$ cat config.mk
export PLATFORM = ihp-sg13g2
export DESIGN_NAME = sfifo_1w_2r_flat
export DESIGN_NICKNAME = d
export VERILOG_FILES = /design/src/rtl/sfifo_1w_2r_if.sv /design/src/rtl/sfifo_1w_2r.sv /design/src/flat_wrapper.sv
export SDC_FILE = /design/constraint.sdc
export NUM_CORES = 1
export LEC_CHECK = 0
export ABC_AREA = 1
export CAP_MARGIN = 40
export CORE_MARGIN = 17
export CORE_UTILIZATION = 57
export CTS_BUF_LIST = sg13g2_buf_2
export DETAILED_ROUTE_END_ITERATION = 10
export DONT_BUFFER_PORTS = 1
export PLACE_DENSITY = 0.79
export SLEW_MARGIN = 20
export SYNTH_ARGS = -nofsm -noshare
export SYNTH_HDL_FRONTEND = slang
export SYNTH_SLANG_ARGS = --single-unit
$ cat constraint.sdc
create_clock -name Clk -period 1.2 [get_ports Clk]
set_input_delay 0.06 -clock Clk [delete_from_list [all_inputs] [get_ports Clk]]
set_output_delay 0.06 -clock Clk [all_outputs]
set_load 0.005 [all_outputs]
$ cat src/rtl/sfifo_1w_2r_if.sv
// sfifo_1w_2r_if: write/pair-read handshake bundle for sfifo_1w_2r.
interface sfifo_1w_2r_if #(
    parameter int DATA_WIDTH    = 8,
    parameter int ADDRESS_WIDTH = 4
);
    logic [DATA_WIDTH-1:0]  Data_in;
    logic                   WriteEn_in;
    logic                   Full_out;
    logic                   ReadEn_in;
    logic                   Empty_out;
    logic [DATA_WIDTH-1:0]  Data_out_1;
    logic [DATA_WIDTH-1:0]  Data_out_2;
    logic                   Data_valid;
    logic [ADDRESS_WIDTH:0] Count_out;
    logic                   Error_out;

    modport master (
        output Data_in, WriteEn_in, ReadEn_in,
        input  Full_out, Empty_out, Data_out_1, Data_out_2, Data_valid, Count_out, Error_out
    );

    modport slave (
        input  Data_in, WriteEn_in, ReadEn_in,
        output Full_out, Empty_out, Data_out_1, Data_out_2, Data_valid, Count_out, Error_out
    );
endinterface

$ cat src/rtl/sfifo_1w_2r.sv
// sfifo_1w_2r: one-word write, two-word pair read synchronous FIFO.
// Define FIFO_1W2R_ERROR_FLAG_EN to enable the sticky misuse flag on Error_out.
module sfifo_1w_2r #(
    parameter int DATA_WIDTH    = 8,
    parameter int ADDRESS_WIDTH = 4,
    parameter int FIFO_DEPTH    = 1 << ADDRESS_WIDTH
) (
    input logic         Clk,
    input logic         Clear_in,
    sfifo_1w_2r_if.slave bus
);
    localparam int CW = ADDRESS_WIDTH + 1;

    logic [DATA_WIDTH-1:0]    mem_q [FIFO_DEPTH];
    logic [DATA_WIDTH-1:0]    mem_d [FIFO_DEPTH];
    logic [ADDRESS_WIDTH-1:0] wr_ptr_q, wr_ptr_d, rd_ptr_q, rd_ptr_d;
    logic [CW-1:0]            count_q, count_d;
    logic [DATA_WIDTH-1:0]    out1_q, out1_d, out2_q, out2_d;
    logic                     valid_q, valid_d;
    logic                     full, empty, wr_acc, rd_acc;

    assign full  = count_q == CW'(FIFO_DEPTH);
    assign empty = count_q < CW'(2);

    // Reads sample mem_q, so a word written this cycle is never part of the pair.
    always_comb begin
        wr_acc   = bus.WriteEn_in && !full;
        rd_acc   = bus.ReadEn_in && !empty;
        mem_d    = mem_q;
        if (wr_acc) mem_d[wr_ptr_q] = bus.Data_in;
        wr_ptr_d = wr_acc ? wr_ptr_q + ADDRESS_WIDTH'(1) : wr_ptr_q;
        rd_ptr_d = rd_acc ? rd_ptr_q + ADDRESS_WIDTH'(2) : rd_ptr_q;
        count_d  = count_q + CW'(wr_acc) - (rd_acc ? CW'(2) : CW'(0));
        out1_d   = rd_acc ? mem_q[rd_ptr_q] : out1_q;
        out2_d   = rd_acc ? mem_q[rd_ptr_q + ADDRESS_WIDTH'(1)] : out2_q;
        valid_d  = rd_acc;
    end

    always_ff @(posedge Clk) begin
        if (Clear_in) begin
            wr_ptr_q <= '0;
            rd_ptr_q <= '0;
            count_q  <= '0;
            out1_q   <= '0;
            out2_q   <= '0;
            valid_q  <= 1'b0;
        end else begin
            mem_q    <= mem_d;
            wr_ptr_q <= wr_ptr_d;
            rd_ptr_q <= rd_ptr_d;
            count_q  <= count_d;
            out1_q   <= out1_d;
            out2_q   <= out2_d;
            valid_q  <= valid_d;
        end
    end

`ifdef FIFO_1W2R_ERROR_FLAG_EN
    logic error_q, error_d;

    always_comb begin
        error_d = error_q || (bus.WriteEn_in && full) || (bus.ReadEn_in && empty);
    end

    always_ff @(posedge Clk) begin
        if (Clear_in) error_q <= 1'b0;
        else          error_q <= error_d;
    end

    assign bus.Error_out = error_q;
`else
    assign bus.Error_out = 1'b0;
`endif

    assign bus.Full_out   = full;
    assign bus.Empty_out  = empty;
    assign bus.Count_out  = count_q;
    assign bus.Data_out_1 = out1_q;
    assign bus.Data_out_2 = out2_q;
    assign bus.Data_valid = valid_q;
endmodule

$ cat src/flat_wrapper.sv
// flat-port wrapper written by rule: the top's interface ports become plain ports
module sfifo_1w_2r_flat 
#(
    parameter int DATA_WIDTH    = 8,
    parameter int ADDRESS_WIDTH = 4,
    parameter int FIFO_DEPTH    = 1 << ADDRESS_WIDTH
)
  (Clk, Clear_in, bus_Data_in, bus_WriteEn_in, bus_ReadEn_in, bus_Full_out, bus_Empty_out, bus_Data_out_1, bus_Data_out_2, bus_Data_valid, bus_Count_out, bus_Error_out);
  sfifo_1w_2r_if #(.DATA_WIDTH(DATA_WIDTH), .ADDRESS_WIDTH(ADDRESS_WIDTH)) bus_i ();
  input logic Clk;
  input logic Clear_in;
  input wire logic [$bits(bus_i.Data_in)-1:0] bus_Data_in;
  input wire logic [$bits(bus_i.WriteEn_in)-1:0] bus_WriteEn_in;
  input wire logic [$bits(bus_i.ReadEn_in)-1:0] bus_ReadEn_in;
  output wire logic [$bits(bus_i.Full_out)-1:0] bus_Full_out;
  output wire logic [$bits(bus_i.Empty_out)-1:0] bus_Empty_out;
  output wire logic [$bits(bus_i.Data_out_1)-1:0] bus_Data_out_1;
  output wire logic [$bits(bus_i.Data_out_2)-1:0] bus_Data_out_2;
  output wire logic [$bits(bus_i.Data_valid)-1:0] bus_Data_valid;
  output wire logic [$bits(bus_i.Count_out)-1:0] bus_Count_out;
  output wire logic [$bits(bus_i.Error_out)-1:0] bus_Error_out;
  assign bus_i.Data_in = bus_Data_in;
  assign bus_i.WriteEn_in = bus_WriteEn_in;
  assign bus_i.ReadEn_in = bus_ReadEn_in;
  assign bus_Full_out = bus_i.Full_out;
  assign bus_Empty_out = bus_i.Empty_out;
  assign bus_Data_out_1 = bus_i.Data_out_1;
  assign bus_Data_out_2 = bus_i.Data_out_2;
  assign bus_Data_valid = bus_i.Data_valid;
  assign bus_Count_out = bus_i.Count_out;
  assign bus_Error_out = bus_i.Error_out;
  sfifo_1w_2r #(.DATA_WIDTH(DATA_WIDTH), .ADDRESS_WIDTH(ADDRESS_WIDTH), .FIFO_DEPTH(FIFO_DEPTH)) u_core (.Clk(Clk), .Clear_in(Clear_in), .bus(bus_i));
endmodule
* After elaboration in Yosys (flattened, before gate mapping)
Index checks and enable logic that the tools add are counted.
Storage, ports and cells: bits of input ports 12, logic and storage cells 53, register bits 158, output and inout port bits 25
Cells by class: $lt $le $gt $ge 5, reduce and logical (&&, ||, !) cells 6, multiplexer cells 10, equality and inequality tests 1, add/sub/neg operators 5, bitwise operators 4
Operator list (number):
- $bwmux 128 | 1
- $bmux 8 s4 | 2
- $mux 8 | 5
- $demux 8 s4 | 1
- $ge 5x5->1 const B | 3
- $not 4->5 | 3
- $add 4x1->4 const B | 2
- $add 5x1->5 | 1
- $eq 5x5->1 const B | 1
- $lt 5x1->1 const B | 1
- $lt 5x2->1 const B | 1
- $sub 5x5->5 | 1
- $add 4x2->4 const B | 1
- $logic_and 1x1->1 | 3
- $logic_not 1->1 | 2
- $mux 2 | 1
- $reduce_and 2->1 | 1
- $not 1->1 | 1

* Logic depth before layout (Yosys ltp)
Gate-level depths: netlist (run 1).
word-level depth 6, depth in mapped cells 9, gate-level depth less buffers 8

* Worst setup path after synthesis (run 1)
OpenSTA, ideal clock, no wires.
kind reg2reg, start point register u_core.count_q[1], in the netlist u_core.bus.Count_out[1], end point register u_core.mem_q[40] (netlist name), period minus slack after synthesis 1.148 ns, slack 0.052 ns, setup time 0.128 ns, arrival time 1.020 ns, stages on the path, launching flop included 9, path buffers 2, required time 1.072 ns, cell sequence dfrbpq_1 -> nor3_2 -> nand3_1 -> nand2_2 -> buf_8 -> nor4_2 -> nand2_2 -> buf_8 -> o21ai_1
On the way: word-level cells in the longest chain between the ends 4
Ends and longest elaborated chain:
- from (decl) | RTL line sfifo_1w_2r.sv:17 | logic [CW-1:0] count_q, count_d;
- from (signal assigned) | RTL line sfifo_1w_2r.sv:51 | count_q <= count_d;
- $eq 5x5->1 | RTL line sfifo_1w_2r.sv:22 | assign full = count_q == CW'(FIFO_DEPTH);
- $logic_not 1->1 | RTL line sfifo_1w_2r.sv:27 | wr_acc = bus.WriteEn_in && !full;
- $logic_and 1x1->1 | RTL line sfifo_1w_2r.sv:27
- $reduce_and 2->1 (no source line)
- to (signal assigned) | RTL line sfifo_1w_2r.sv:48 | mem_q <= mem_d;
- to (decl) | RTL line sfifo_1w_2r.sv:14 | logic [DATA_WIDTH-1:0] mem_q [FIFO_DEPTH];
No other way between the ends. A chain may end at the register's enable or synchronous reset.

* Final worst setup path (run 1)
start point input Clear_in, end point register u_core.mem_q[30] (netlist name)
On the way: word-level cells in the longest chain between the ends 2
Ends and longest elaborated chain:
- from (decl) | RTL line flat_wrapper.sv:11 | input logic Clear_in;
- $not 1->1 (no source line)
- $reduce_and 2->1 (no source line)
No other way between the ends.

==> impl_metrics.sql, run 1 <==
INSERT INTO impl_metrics (metric_group, metric, value, unit) VALUES
('critical_path', 'crit_path_end_kind', 'flip-flop', ''),
('drt', 'pre_repair_dr_iteration_count', '5', ''),
('outcome', 'violations', 'fanout limit, setup timing', ''),
('sta', 'timing.final.crit_share', '102', '%'),
('global_route', 'grt_overflow', '0', ''),
('clocking', 'cts_made_buffers', '49', ''),
('cells_and_area', 'post_layout_net_count', '1104', ''),
('die', 'die_area', '35200', 'µm²'),
('cells_and_area', 'synthToLayoutAreaGrowth', '19.9', '%'),
('critical_path', 'reg2reg_setup_slack', '-0.02', 'ns'),
('die', 'placeableCoreArea', '23200', 'µm²'),
('sta', 'final.setup_skew', '0.0203', 'ns'),
('drt', 'route.final.wire_length', '25700', 'µm'),
('clocking', 'clock_sink_count', '157', ''),
('drt', 'via_count', '6124', ''),
('die', 'tapcell.inserted', '0', ''),
('sta', 'count_of_pins_over_their_slew_limit', '0', ''),
('synthesis', 'synth_area', '13500', 'µm²'),
('place', 'placement.io_buffers', '0', ''),
('power', 'sw_power', '3.00', 'mW'),
('global_route', 'antenna_found_initial', '0', ''),
('critical_path', 'crit_start', 'Clear_in', ''),
('power', 'clock_power_share', '15.8', '%'),
('die', 'floorplan.die.height', '188', 'µm'),
('worst_hold_path', 'hold_path_class', 'in -> reg', ''),
('critical_path', 'critical_path.reg2reg.startpoint', 'u_core.bus.Count_out[1]$_SDFF_PP0_', ''),
('clocking', 'cts_htree_levels', '5', ''),
('global_route', 'grt_first_pass_wirelength', '39500', 'µm'),
('cells_and_area', 'layout.core_utilization', '69.7', '%'),
('die', 'starting_density_of_the_core', '58.2', '%'),
('power', 'power_leakage', '529', 'nW'),
('sta', 'fin_ws', '-0.0286', 'ns'),
('sta', 'finalSetupViolations', '18', ''),
('global_route', 'grt_max_degree', '31', ''),
('critical_path', 'cp-start-kind', 'input pin', ''),
('synthesis', 'synthSimpleGateAreaFrac', '23.4', '%'),
('sta', 'finalHoldViolations', '0', ''),
('sta', 'achievable-frequency', '814', 'MHz'),
('critical_path', 'critical_path_required', '1.49', 'ns'),
('cells_and_area', 'final_common_cell', 'sg13g2_tiehi', ''),
('critical_path', 'worst_r2r_endpoint', 'u_core.mem_q[66]$_DFFE_PP_', ''),
('place', 'hpwl', '19200', 'µm'),
('clocking', 'insertion_delay', '0.43', 'ns'),
('drt', 'vias_per_cell', '5.60', ''),
('global_route', 'vias_in_the_first_global_route', '6118', ''),
('die', 'io_pins', '37', ''),
('sta', 'slew-limit-headroom', '85.0', '%'),
('clocking', 'cts_root_buf', 'sg13g2_buf_2', ''),
('power', 'power_switching_share', '23.3', '%'),
('drt', 'detail_route.drc_violations', '0', ''),
('sta', 'layout_min_cycle_time', '1.23', 'ns'),
('critical_path', 'critical_path_arrival', '1.52', 'ns'),
('sta', 'fanout_violations', '1', ''),
('die', 'dieWidth', '188', 'µm'),
('sta', 'hold_ws', '0.154', 'ns'),
('cells_and_area', 'antenna_cells_inserted', '0', ''),
('power', 'power.density', '797', 'nW/µm²'),
('worst_hold_path', 'hold_start', 'bus_Data_in[5]', ''),
('sta', 'rsz0062_at_grt', 'yes', ''),
('cells_and_area', 'final_layout_size_suffix_gt1_share', '15.6', '%'),
('global_route', 'grt.metal3_usage', '15.9', '%'),
('clocking', 'clock_path_buffers', '3', ''),
('synthesis', 'seq_area_frac_synth', '57.1', '%'),
('power', 'share_seq_of_total_power', '64.9', '%'),
('clocking', 'clock_tree_from_tritoncts', 'built', ''),
('synthesis', 'synth_warnings', '1', ''),
('synthesis', 'ys_dominant_reg_cell', 'sg13g2_dfrbpq_1', ''),
('synthesis', 'synth-seq-cells', '157', ''),
('synthesis', 'post_synth.cell_area_avg', '17.0', 'µm²'),
('outcome', 'result_of_the_run', 'finished with violations', ''),
('flow_run', 'timing.max_cap.violations', '0', '');
==> timing repair <==
action | in CTS | in global routing
pin swaps | 1 | 3
resized for setup | 2 | 60
setup buffers | 1 | 18
setup endpoints to repair | 13 | 130
endpoints found under the hold margin | 78 | 0
hold buffers | 11 | 0
==> metal layers <==
layer   vias up  routed length [µm]
Metal4        2                 931
Metal5        -                  14
Metal3      162               11900
Metal1     3219                   -
Metal2     2741               12900
==> power by group through the flow <==
stage / clock [mW] / combinational [mW] / sequential, mW
final: 2.04 / 2.48 / 8.35
after global routing: 2.27 / 2.78 / 8.40
after CTS: 2.04 / 2.37 / 8.35
after detailed placement: 0 / 2.32 / 8.47
after global placement: 0 / 2.27 / 8.45
after floorplan: 0 / 1.64 / 8.36
==> worst max path at each step <==
stage,to,slack (ns),cells past startpoint
4_1_cts,u_core.mem_q[44]$_DFFE_PP_,0.003,8
6_report,u_core.mem_q[30]$_DFFE_PP_,-0.03,9
3_3_place_gp,u_core.mem_q[44]$_DFFE_PP_,0.04,8
3_5_place_dp,u_core.mem_q[10]$_DFFE_PP_,0.007,8
2_1_floorplan,u_core.mem_q[40]$_DFFE_PP_,0.05,8
5_1_grt,u_core.mem_q[66]$_DFFE_PP_,-0.09,8
==> cell type report <==
| type | count | area, µm² |
|---|---|---|
| flip-flops and latches | 157 | 7700 |
| fillers | 1058 | 7010 |
| multi-input cells | 556 | 4950 |
| repair buffers | 143 | 1720 |
| tie cells | 158 | 1150 |
| clock buffers | 49 | 445 |
| inverters | 27 | 163 |
| clock inverters | 3 | 16.3 |
==> logic make-up (layout without fill, tap and decap cells) <==
kind of cell    count (synthesis)  in the layout
other cells                     2            158
buf+inv                        79            222
xor+xnor                        3              3
simple gates                  368            368
compound gates                185            185
flops                         157            157
==> state kept, by name (all words and copies together) (netlist names) <==
register	cells
u_core.bus.Count_out	5
u_core.bus.Data_out_1	8
u_core.bus.Data_out_2	8
u_core.bus.Data_valid	1
u_core.mem_q	128
u_core.rd_ptr_q	3
u_core.wr_ptr_q	4
==> critical path: stages <==
cell and delay, ns:
sg13g2_dlygate4sd3_1 0.37, sg13g2_buf_1 0.16, sg13g2_buf_1 0.17, sg13g2_buf_2 0.15, sg13g2_nor4_2 0.16, sg13g2_buf_8 0.12
sg13g2_nand2_2 0.09, sg13g2_buf_8 0.13, sg13g2_o21ai_1 0.10
==> synth_stat cells (2+ instances only) <==
master / count / area [µm²]
sg13g2_a21oi_1: 41 / 372
sg13g2_buf_2: 10 / 90.7
sg13g2_nor4_2: 4 / 87.1
sg13g2_dfrbpq_1: 157 / 7690
sg13g2_nand2_2: 37 / 403
sg13g2_nand2_1: 159 / 1150
sg13g2_a22oi_1: 10 / 108
sg13g2_nand3_1: 75 / 680
sg13g2_nand2b_1: 59 / 535
sg13g2_o21ai_1: 129 / 1170
sg13g2_a221oi_1: 5 / 72.6
sg13g2_buf_1: 24 / 174
sg13g2_nor2_1: 18 / 131
sg13g2_nor3_1: 11 / 99.8
sg13g2_inv_1: 26 / 142
sg13g2_buf_8: 18 / 425
sg13g2_xnor2_1: 2 / 29.0
==> through the flow <==
stage | setup TNS (ns) | cells | power [mW] | area (µm²) | setup slack, ns
global route | -3.95 | 1093 | 13.4 | 16100 | -0.0937
floorplan | 0 | 950 | 10.0 | 14600 | 0.0515
finish | -0.194 | 1093 | 12.9 | 16100 | -0.0286
global placement | 0 | 1006 | 10.7 | 15000 | 0.0446
CTS | 0 | 1070 | 12.8 | 15600 | 0.00307
detailed placement | 0 | 1006 | 10.8 | 15000 | 0.00666
Power figures use the tool's default switching activity.
==> run 2: changes to the inputs <==
--- a/config.mk
+++ b/config.mk
@@ -5,14 +5,14 @@
 export SDC_FILE = /design/constraint.sdc
 export NUM_CORES = 1
 export LEC_CHECK = 0
-export ABC_AREA = 1
+export BUFFER_PORTS_ARGS = -buffer_cell sg13g2_buf_2
 export CAP_MARGIN = 40
 export CORE_MARGIN = 17
-export CORE_UTILIZATION = 57
+export CORE_UTILIZATION = 56
 export CTS_BUF_LIST = sg13g2_buf_2
 export DETAILED_ROUTE_END_ITERATION = 10
-export DONT_BUFFER_PORTS = 1
-export PLACE_DENSITY = 0.79
+export PLACE_DENSITY = 0.8
+export SETUP_SLACK_MARGIN = 0.2
 export SLEW_MARGIN = 20
 export SYNTH_ARGS = -nofsm -noshare
 export SYNTH_HDL_FRONTEND = slang
==> impl_metrics.sql, run 2 <==
INSERT INTO impl_metrics (metric_group, metric, value, unit) VALUES
('synthesis', 'synth_commonest_cells', '157 x sg13g2_dfrbpq_1, 130 x sg13g2_mux2_1, 39 x sg13g2_a21oi_1, 32 x sg13g2_mux4_1, 24 x sg13g2_buf_4', ''),
('cells_and_area', 'number_of_flip_flops_in_the_largest_register', '128', ''),
('cells_and_area', 'final_common_cell', 'sg13g2_tiehi', ''),
('sta', 'final.setup_skew', '0.0258', 'ns'),
('synthesis', 'synth_area', '13500', 'µm²'),
('drt', 'via_count', '4959', ''),
('sta', 'fanout_violations', '1', ''),
('clocking', 'cts_root_buf', 'sg13g2_buf_2', ''),
('cells_and_area', 'antenna_cells_inserted', '0', ''),
('power', 'clock_power_share', '16.9', '%'),
('sta', 'slew-limit-headroom', '89.3', '%'),
('power', 'power_switching_share', '18.9', '%'),
('sta', 'rsz0062_at_grt', 'yes', ''),
('sta', 'timing.final.crit_share', '104', '%'),
('outcome', 'violations', 'fanout limit, setup timing', ''),
('drt', 'vias_per_cell', '5.92', ''),
('synthesis', 'synth-seq-cells', '157', ''),
('drt', 'detail_route.drc_violations', '0', ''),
('place', 'numPlacedInstances', '745', ''),
('critical_path', 'worstSetupPathType', 'reg -> reg', ''),
('die', 'tapcell.inserted', '0', ''),
('synthesis', 'distinct_cell_type_count_after_synthesis', '32', ''),
('die', 'io_pins', '37', ''),
('sta', 'worst-slew-pin-transition', '0.268', 'ns'),
('place', 'hpwl', '16300', 'µm'),
('clocking', 'insertion_delay', '0.46', 'ns'),
('cells_and_area', 'synthToLayoutAreaGrowth', '22.3', '%'),
('clocking', 'clock_path_buffers', '3', ''),
('cells_and_area', 'post-route-cell-area', '16600', 'µm²'),
('critical_path', 'ordered_cell_list_for_the_critical_path', 'buf_2 -> nor3_2 -> a21o_2 -> buf_1 -> nor4_2 -> buf_8 -> mux2_1', ''),
('synthesis', 'synth_warnings', '1', ''),
('critical_path', 'cp-start-kind', 'flip-flop', ''),
('sta', 'fin_ws', '-0.0420', 'ns'),
('drt', 'pre_repair_dr_iteration_count', '4', ''),
('global_route', 'grt_max_degree', '17', ''),
('place', 'place_congestion', '0.462', ''),
('synthesis', 'postSynthCellCount', '537', ''),
('cells_and_area', 'post_layout_net_count', '849', ''),
('sta', 'tns', '-0.472', 'ns'),
('clocking', 'clock_sink_count', '157', ''),
('die', 'starting_density_of_the_core', '57.7', '%'),
('critical_path', 'crit_fanout', '8', ''),
('power', 'sw_power', '2.30', 'mW'),
('critical_path', 'critical_path_arrival', '1.56', 'ns'),
('die', 'placeableCoreArea', '23400', 'µm²'),
('power', 'share_comb_of_total_power', '18.1', '%'),
('clocking', 'cts_made_buffers', '49', ''),
('synthesis', 'synth.top_cells.by_area', 'sg13g2_dfrbpq_1 57%, sg13g2_mux2_1 17%, sg13g2_mux4_1 9.0%', ''),
('global_route', 'grt_overflow', '0', ''),
('power', 'p_total', '12.2', 'mW'),
('power', 'peak_ir_drop_on_the_vdd_network', '7.85', 'mV'),
('synthesis', 'synthMostInstantiatedCell', 'sg13g2_dfrbpq_1', ''),
('critical_path', 'critical_path_required', '1.52', 'ns'),
('synthesis', 'post-synth-top-area-fraction', '56.8', '%'),
('outcome', 'result_of_the_run', 'finished with violations', ''),
('cells_and_area', 'final_layout_size_suffix_gt1_share', '22.4', '%'),
('worst_hold_path', 'hold_path_class', 'in -> reg', ''),
('place', 'place_ws', '-0.0321', 'ns'),
('drt', 'routedWlPerCell', '28.6', 'µm'),
('die', 'die_area', '35900', 'µm²'),
('global_route', 'total_grt_usage', '8.97', '%'),
('die', 'floorplan.die.height', '189', 'µm'),
('sta', 'finalHoldViolations', '0', ''),
('synthesis', 'post_synth.cell_area_avg', '25.2', 'µm²'),
('synthesis', 'seq_area_frac_synth', '56.8', '%'),
('power', 'power.density', '737', 'nW/µm²'),
('global_route', 'grt_first_pass_wirelength', '37000', 'µm'),
('sta', 'layout_min_cycle_time', '1.24', 'ns'),
('sta', 'count_of_pins_over_their_slew_limit', '0', ''),
('place', 'placement.io_buffers', '35', ''),
('place', 'dp_area', '15100', 'µm²'),
('power', 'power.internal', '9.89', 'mW'),
('critical_path', 'peak_per_stage_delay_on_the_critical_path', '0.21', 'ns'),
('cells_and_area', 'most-common-layout-cells', '157 x sg13g2_tiehi, 148 x sg13g2_dfrbpq_1, 130 x sg13g2_mux2_1', ''),
('synthesis', 'synth_largest_area_cell', 'sg13g2_dfrbpq_1', ''),
('critical_path', 'crit_path_end_kind', 'flip-flop', ''),
('die', 'dieWidth', '189', 'µm'),
('die', 'fp-row-count', '40', ''),
('clocking', 'clock_tree_from_tritoncts', 'built', ''),
('synthesis', 'ys_dominant_reg_cell', 'sg13g2_dfrbpq_1', ''),
('drt', 'detailedRoute.firstIterationViolations', '332', ''),
('flow_run', 'timing.max_cap.violations', '0', ''),
('global_route', 'antenna_found_initial', '0', ''),
('sta', 'achievable-frequency', '805', 'MHz'),
('cells_and_area', 'layoutNonFillerInstCount', '838', ''),
('clocking', 'clkTransAtPathRegs', '0.07', 'ns'),
('power', 'share_seq_of_total_power', '65.0', '%'),
('global_route', 'vias_in_the_first_global_route', '5235', ''),
('drt', 'route.final.wire_length', '24000', 'µm'),
('sta', 'finalSetupViolations', '45', ''),
('cells_and_area', 'largest-register', 'u_core.mem_q', ''),
('clocking', 'cts_htree_levels', '5', ''),
('critical_path', 'critical-path-slowest-cell', 'sg13g2_dfrbpq_2', ''),
('drt', 'postRouteAntennaNets', '0', ''),
('power', 'power_leakage', '553', 'nW');
-- run 2: changes by cell type after synthesis, sizes merged, moves of 7 or more --
cell | before | now
inv | 27 | 9
nand3 | 75 | 5
mux4 | 0 | 32
nor2b | 1 | 21
buf | 52 | 61
mux2 | 0 | 130
o21ai | 129 | 18
nand2 | 196 | 9
nand4 | 0 | 7
a22oi | 10 | 0
nand2b | 59 | 0
-- run 2: path summary, 6_finish.rpt --
kind	start	to	slack (ns)	cells after the start
worst max-delay path	u_core.bus.Count_out[2]$_SDFF_PP0_	u_core.mem_q[55]$_DFFE_PP_	-0.04	7
worst min-delay path	Clear_in	u_core.wr_ptr_q[1]$_SDFFE_PP0P_	0.15	3
worst max register to register	u_core.bus.Count_out[2]$_SDFF_PP0_	u_core.mem_q[55]$_DFFE_PP_	-0.04	7
worst min register to register	u_core.mem_q[36]$_DFFE_PP_	u_core.mem_q[36]$_DFFE_PP_	0.32	1
-- run 2: area by class of cell --
| cell class | count | area, µm² |
|---|---|---|
| Sequential cell | 157 | 7710 |
| Clock inverter | 3 | 16.3 |
| Clock buffer | 49 | 445 |
| Inverter | 9 | 63.5 |
| Timing Repair Buffer | 154 | 2030 |
| Fill cell | 960 | 6890 |
| Tie cell | 158 | 1150 |
| Multi-Input combinational cell | 308 | 5150 |
-- run 2: repair_timing --
item / CTS / global route
pin swaps: 18 / 19
endpoints found under the hold margin: 71 / 0
gates cloned: 0 / 0
endpoints found under the setup margin: 154 / 160
setup buffers: 17 / 13
resized for setup: 51 / 42
hold buffers: 11 / 0
-- run 2: logic make-up (layout without fill, tap and decap cells) --
kind of cell | count (synthesis) | count (layout) | synth area share, %
simple gates | 80 | 80 | 5.99
mux | 162 | 162 | 26.4
compound gates | 60 | 60 | 4.13
other cells | 2 | 158 | 0.107
buf+inv | 70 | 215 | 5.87
flops | 157 | 157 | 56.8
xor+xnor | 6 | 6 | 0.643
-- run 2: metal layers --
layer | part of all wire, % | wire [µm] | track usage [%]
Metal4 | 2.9 | 687 | 0.173
Metal3 | 42 | 10200 | 14.0
Metal5 | 0 | 0 | 0
Metal2 | 55 | 13200 | 22.7
-- run 2: power groups by stage --
stage / Clock (mW) / Combinational, mW / Sequential (mW)
finish: 2.06 / 2.21 / 7.92
global route: 2.31 / 2.36 / 7.95
CTS: 2.04 / 1.97 / 7.92
detailed placement: 0 / 1.67 / 8.03
global placement: 0 / 1.63 / 8.01
floorplan: 0 / 1.37 / 7.96
-- run 2: metrics by stage --
step           util, %  hold slack [ns]
2_1_floorplan        -            0.195
3_3_place_gp      64.5            0.245
3_5_place_dp      64.5            0.248
4_1_cts           69.2            0.150
5_1_grt           70.6            0.103
6_report          70.6            0.146
-- run 2: worst max-delay path, delay by kind of cell, from the launching register on --
kind | cells | cell delay (ns)
flip-flops | 1 | 0.21
AO/OA/AOI/OAI | 1 | 0.21
AND/OR/NAND/NOR | 2 | 0.17
buffers and inverters | 3 | 0.32
multiplexers | 1 | 0.18
==> run 3: changes to the inputs <==
--- a/config.mk
+++ b/config.mk
@@ -8,10 +8,10 @@
 export BUFFER_PORTS_ARGS = -buffer_cell sg13g2_buf_2
 export CAP_MARGIN = 40
 export CORE_MARGIN = 17
-export CORE_UTILIZATION = 56
+export CORE_UTILIZATION = 61
 export CTS_BUF_LIST = sg13g2_buf_2
 export DETAILED_ROUTE_END_ITERATION = 10
-export PLACE_DENSITY = 0.8
+export PLACE_DENSITY = 0.83
 export SETUP_SLACK_MARGIN = 0.2
 export SLEW_MARGIN = 20
 export SYNTH_ARGS = -nofsm -noshare
==> constraint.sdc (replaced) <==
create_clock -name Clk -period 1.4 [get_ports Clk]
set_input_delay 0.07 -clock Clk [delete_from_list [all_inputs] [get_ports Clk]]
set_output_delay 0.07 -clock Clk [all_outputs]
set_load 0.005 [all_outputs]
==> impl_metrics.sql, run 3 (synthesis gave the netlist of run 2 again) <==
INSERT INTO impl_metrics (metric_group, metric, value, unit) VALUES
('outcome', 'result_of_the_run', 'finished with violations', ''),
('outcome', 'violations', 'fanout limit', ''),
('die', 'io_pins', '37', ''),
('critical_path', 'critical_path_required', '1.72', 'ns'),
('sta', 'finalSetupViolations', '0', ''),
('cells_and_area', 'final_layout_size_suffix_gt1_share', '17.8', '%'),
('critical_path', 'worstSetupPathType', 'reg -> reg', ''),
('sta', 'achievable-frequency', '794', 'MHz'),
('drt', 'via_count', '4889', ''),
('critical_path', 'path_buf_inv', '2', ''),
('cells_and_area', 'multiInputGateArea', '5070', 'µm²'),
('sta', 'count_of_pins_over_their_slew_limit', '0', ''),
('sta', 'worst-slew-pin-transition', '0.225', 'ns'),
('sta', 'fin_ws', '0.141', 'ns'),
('clocking', 'clock_tree_from_tritoncts', 'built', ''),
('cells_and_area', 'largest-register', 'u_core.mem_q', ''),
('place', 'numPlacedInstances', '747', ''),
('die', 'die_area', '33500', 'µm²'),
('cells_and_area', 'post_layout_net_count', '848', ''),
('place', 'place_ws', '-0.0100', 'ns'),
('cells_and_area', 'area.sequential', '7700', 'µm²'),
('critical_path', 'cp-start-kind', 'flip-flop', ''),
('critical_path', 'critical_path_arrival', '1.58', 'ns'),
('drt', 'metal3_length', '9720', 'µm'),
('critical_path', 'critical-path-slowest-cell', 'sg13g2_dfrbpq_2', ''),
('clocking', 'clock_sink_count', '157', ''),
('global_route', 'grt_max_degree', '17', ''),
('cells_and_area', 'fill_cells', '804', ''),
('power', 'peak_ir_drop_on_the_vdd_network', '9.78', 'mV'),
('place', 'dp_area', '14900', 'µm²'),
('cells_and_area', 'antenna_cells_inserted', '0', ''),
('flow_run', 'timing.max_cap.violations', '0', ''),
('global_route', 'total_grt_usage', '9.27', '%'),
('clocking', 'cts_root_buf', 'sg13g2_buf_2', ''),
('critical_path', 'cell_with_the_most_instances_on_the_worst_path', 'sg13g2_nor2b_2', ''),
('die', 'fp-row-count', '38', ''),
('clocking', 'clock_path_buffers', '3', ''),
('place', 'place_congestion', '0.453', ''),
('sta', 'rsz0062_at_grt', 'yes', ''),
('critical_path', 'crit_fanout', '4', ''),
('cells_and_area', 'layoutNonFillerInstCount', '837', ''),
('global_route', 'vias_in_the_first_global_route', '5186', ''),
('clocking', 'clkTransAtPathRegs', '0.06', 'ns'),
('global_route', 'antenna_found_initial', '0', ''),
('power', 'power_leakage', '433', 'nW'),
('die', 'dieWidth', '183', 'µm'),
('sta', 'fanout_violations', '1', ''),
('sta', 'finalHoldViolations', '0', ''),
('worst_hold_path', 'hold_path_class', 'in -> reg', ''),
('die', 'starting_density_of_the_core', '63.5', '%'),
('cells_and_area', 'final_common_cell', 'sg13g2_tiehi', ''),
('drt', 'detail_route.drc_violations', '0', ''),
('sta', 'layout_min_cycle_time', '1.26', 'ns'),
('critical_path', 'ordered_cell_list_for_the_critical_path', 'nor2b_2 -> buf_8 -> nor2b_2 -> nand4_1 -> buf_2 -> mux2_1', ''),
('global_route', 'grt_overflow', '0', ''),
('place', 'hpwl', '16100', 'µm'),
('clocking', 'insertion_delay', '0.45', 'ns'),
('die', 'floorplan.die.height', '183', 'µm'),
('cells_and_area', 'post-route-cell-area', '16100', 'µm²'),
('drt', 'postRouteAntennaNets', '0', ''),
('sta', 'slew-limit-headroom', '91.0', '%'),
('critical_path', 'crit_path_end_kind', 'flip-flop', ''),
('die', 'placeableCoreArea', '21300', 'µm²'),
('drt', 'detailedRoute.firstIterationViolations', '277', ''),
('drt', 'pre_repair_dr_iteration_count', '4', ''),
('drt', 'routedWlPerCell', '27.9', 'µm'),
('clocking', 'cts_htree_levels', '5', ''),
('cells_and_area', 'most-common-layout-cells', '157 x sg13g2_tiehi, 150 x sg13g2_dfrbpq_1, 130 x sg13g2_mux2_1', ''),
('critical_path', 'peak_per_stage_delay_on_the_critical_path', '0.22', 'ns'),
('sta', 'hold_ws', '0.0692', 'ns'),
('place', 'placement.io_buffers', '35', ''),
('critical_path', 'crit_family', 'simple AND/OR/NAND/NOR gates', ''),
('power', 'power.density', '625', 'nW/µm²'),
('die', 'tapcell.inserted', '0', ''),
('cells_and_area', 'number_of_flip_flops_in_the_largest_register', '128', ''),
('sta', 'timing.final.crit_share', '89.9', '%'),
('sta', 'final.setup_skew', '0.0217', 'ns'),
('global_route', 'grt_first_pass_wirelength', '35700', 'µm'),
('drt', 'routed-wl-metal4', '795', 'µm'),
('clocking', 'cts_made_buffers', '49', ''),
('drt', 'routedLengthmetal2', '12900', 'µm'),
('cells_and_area', 'synthToLayoutAreaGrowth', '19.2', '%'),
('drt', 'route.final.wire_length', '23400', 'µm'),
('power', 'p_total', '10.1', 'mW'),
('drt', 'vias_per_cell', '5.84', '');
-- run 3: cell count changes in the layout (fill, tap and decap cells not counted), moves of 4 or more --
cell	delta
sg13g2_nand2_2	-4
sg13g2_buf_8	-20
sg13g2_a21oi_1	+6
sg13g2_nand2_1	+4
sg13g2_buf_1	+16
sg13g2_a21oi_2	-6
-- run 3: layout make-up --
class / instances / share of cell area (%)
Sequential cell: 157 / 47.7
Multi-Input combinational cell: 308 / 31.4
Timing Repair Buffer: 153 / 10.5
Tie cell: 158 / 7.11
Clock buffer: 49 / 2.75
Inverter: 9 / 0.360
Clock inverter: 3 / 0.101
-- run 3: worst register-to-register path, stage delays in order (launching register included) --
cell and delay (ns):
sg13g2_dfrbpq_2 0.22, sg13g2_nor2b_2 0.15, sg13g2_buf_8 0.10, sg13g2_nor2b_2 0.15, sg13g2_nand4_1 0.21, sg13g2_buf_2 0.17
sg13g2_mux2_1 0.14
-- run 3: layer usage --
metal	up-vias	track usage, %	part of all wire, %
Metal5	-	0	0
Metal4	0	0.174	3.4
Metal3	138	14.1	42
Metal2	2239	24.0	55
Metal1	2512	-	-
-- run 3: report_power, final --
part	internal (mW)	switching (mW)	total, mW
combinational	0.908	0.640	1.55
sequential	6.62	0.168	6.79
clock	0.696	1.05	1.74
-- run 3: worst paths after layout --
| check | endpoint | cells past startpoint | slack, ns | from |
|---|---|---|---|---|
| setup / recovery | u_core.mem_q[65]$_DFFE_PP_ | 6 | 0.14 | u_core.wr_ptr_q[2]$_SDFFE_PP0P_ |
| hold / removal | u_core.bus.Data_out_2[3]$_SDFFE_PP0P_ | 5 | 0.07 | Clear_in |
| setup reg to reg | u_core.mem_q[65]$_DFFE_PP_ | 6 | 0.14 | u_core.wr_ptr_q[2]$_SDFFE_PP0P_ |
| hold reg to reg | u_core.mem_q[12]$_DFFE_PP_ | 1 | 0.32 | u_core.mem_q[12]$_DFFE_PP_ |
-- run 3: timing repair --
item	CTS	global route
endpoints found under the hold margin	59	17
pin swaps	3	13
resized for setup	35	29
setup endpoints to repair	144	131
setup buffers	3	21
hold buffers	12	2
-- run 3: through the flow --
| stage | utilization [%] | setup TNS, ns |
|---|---|---|
| 2_1_floorplan | - | 0 |
| 3_3_place_gp | 70.0 | 0 |
| 3_5_place_dp | 70.0 | -0.0437 |
| 4_1_cts | 73.9 | 0 |
| 5_1_grt | 75.7 | 0 |
| 6_report | 75.7 | 0 |
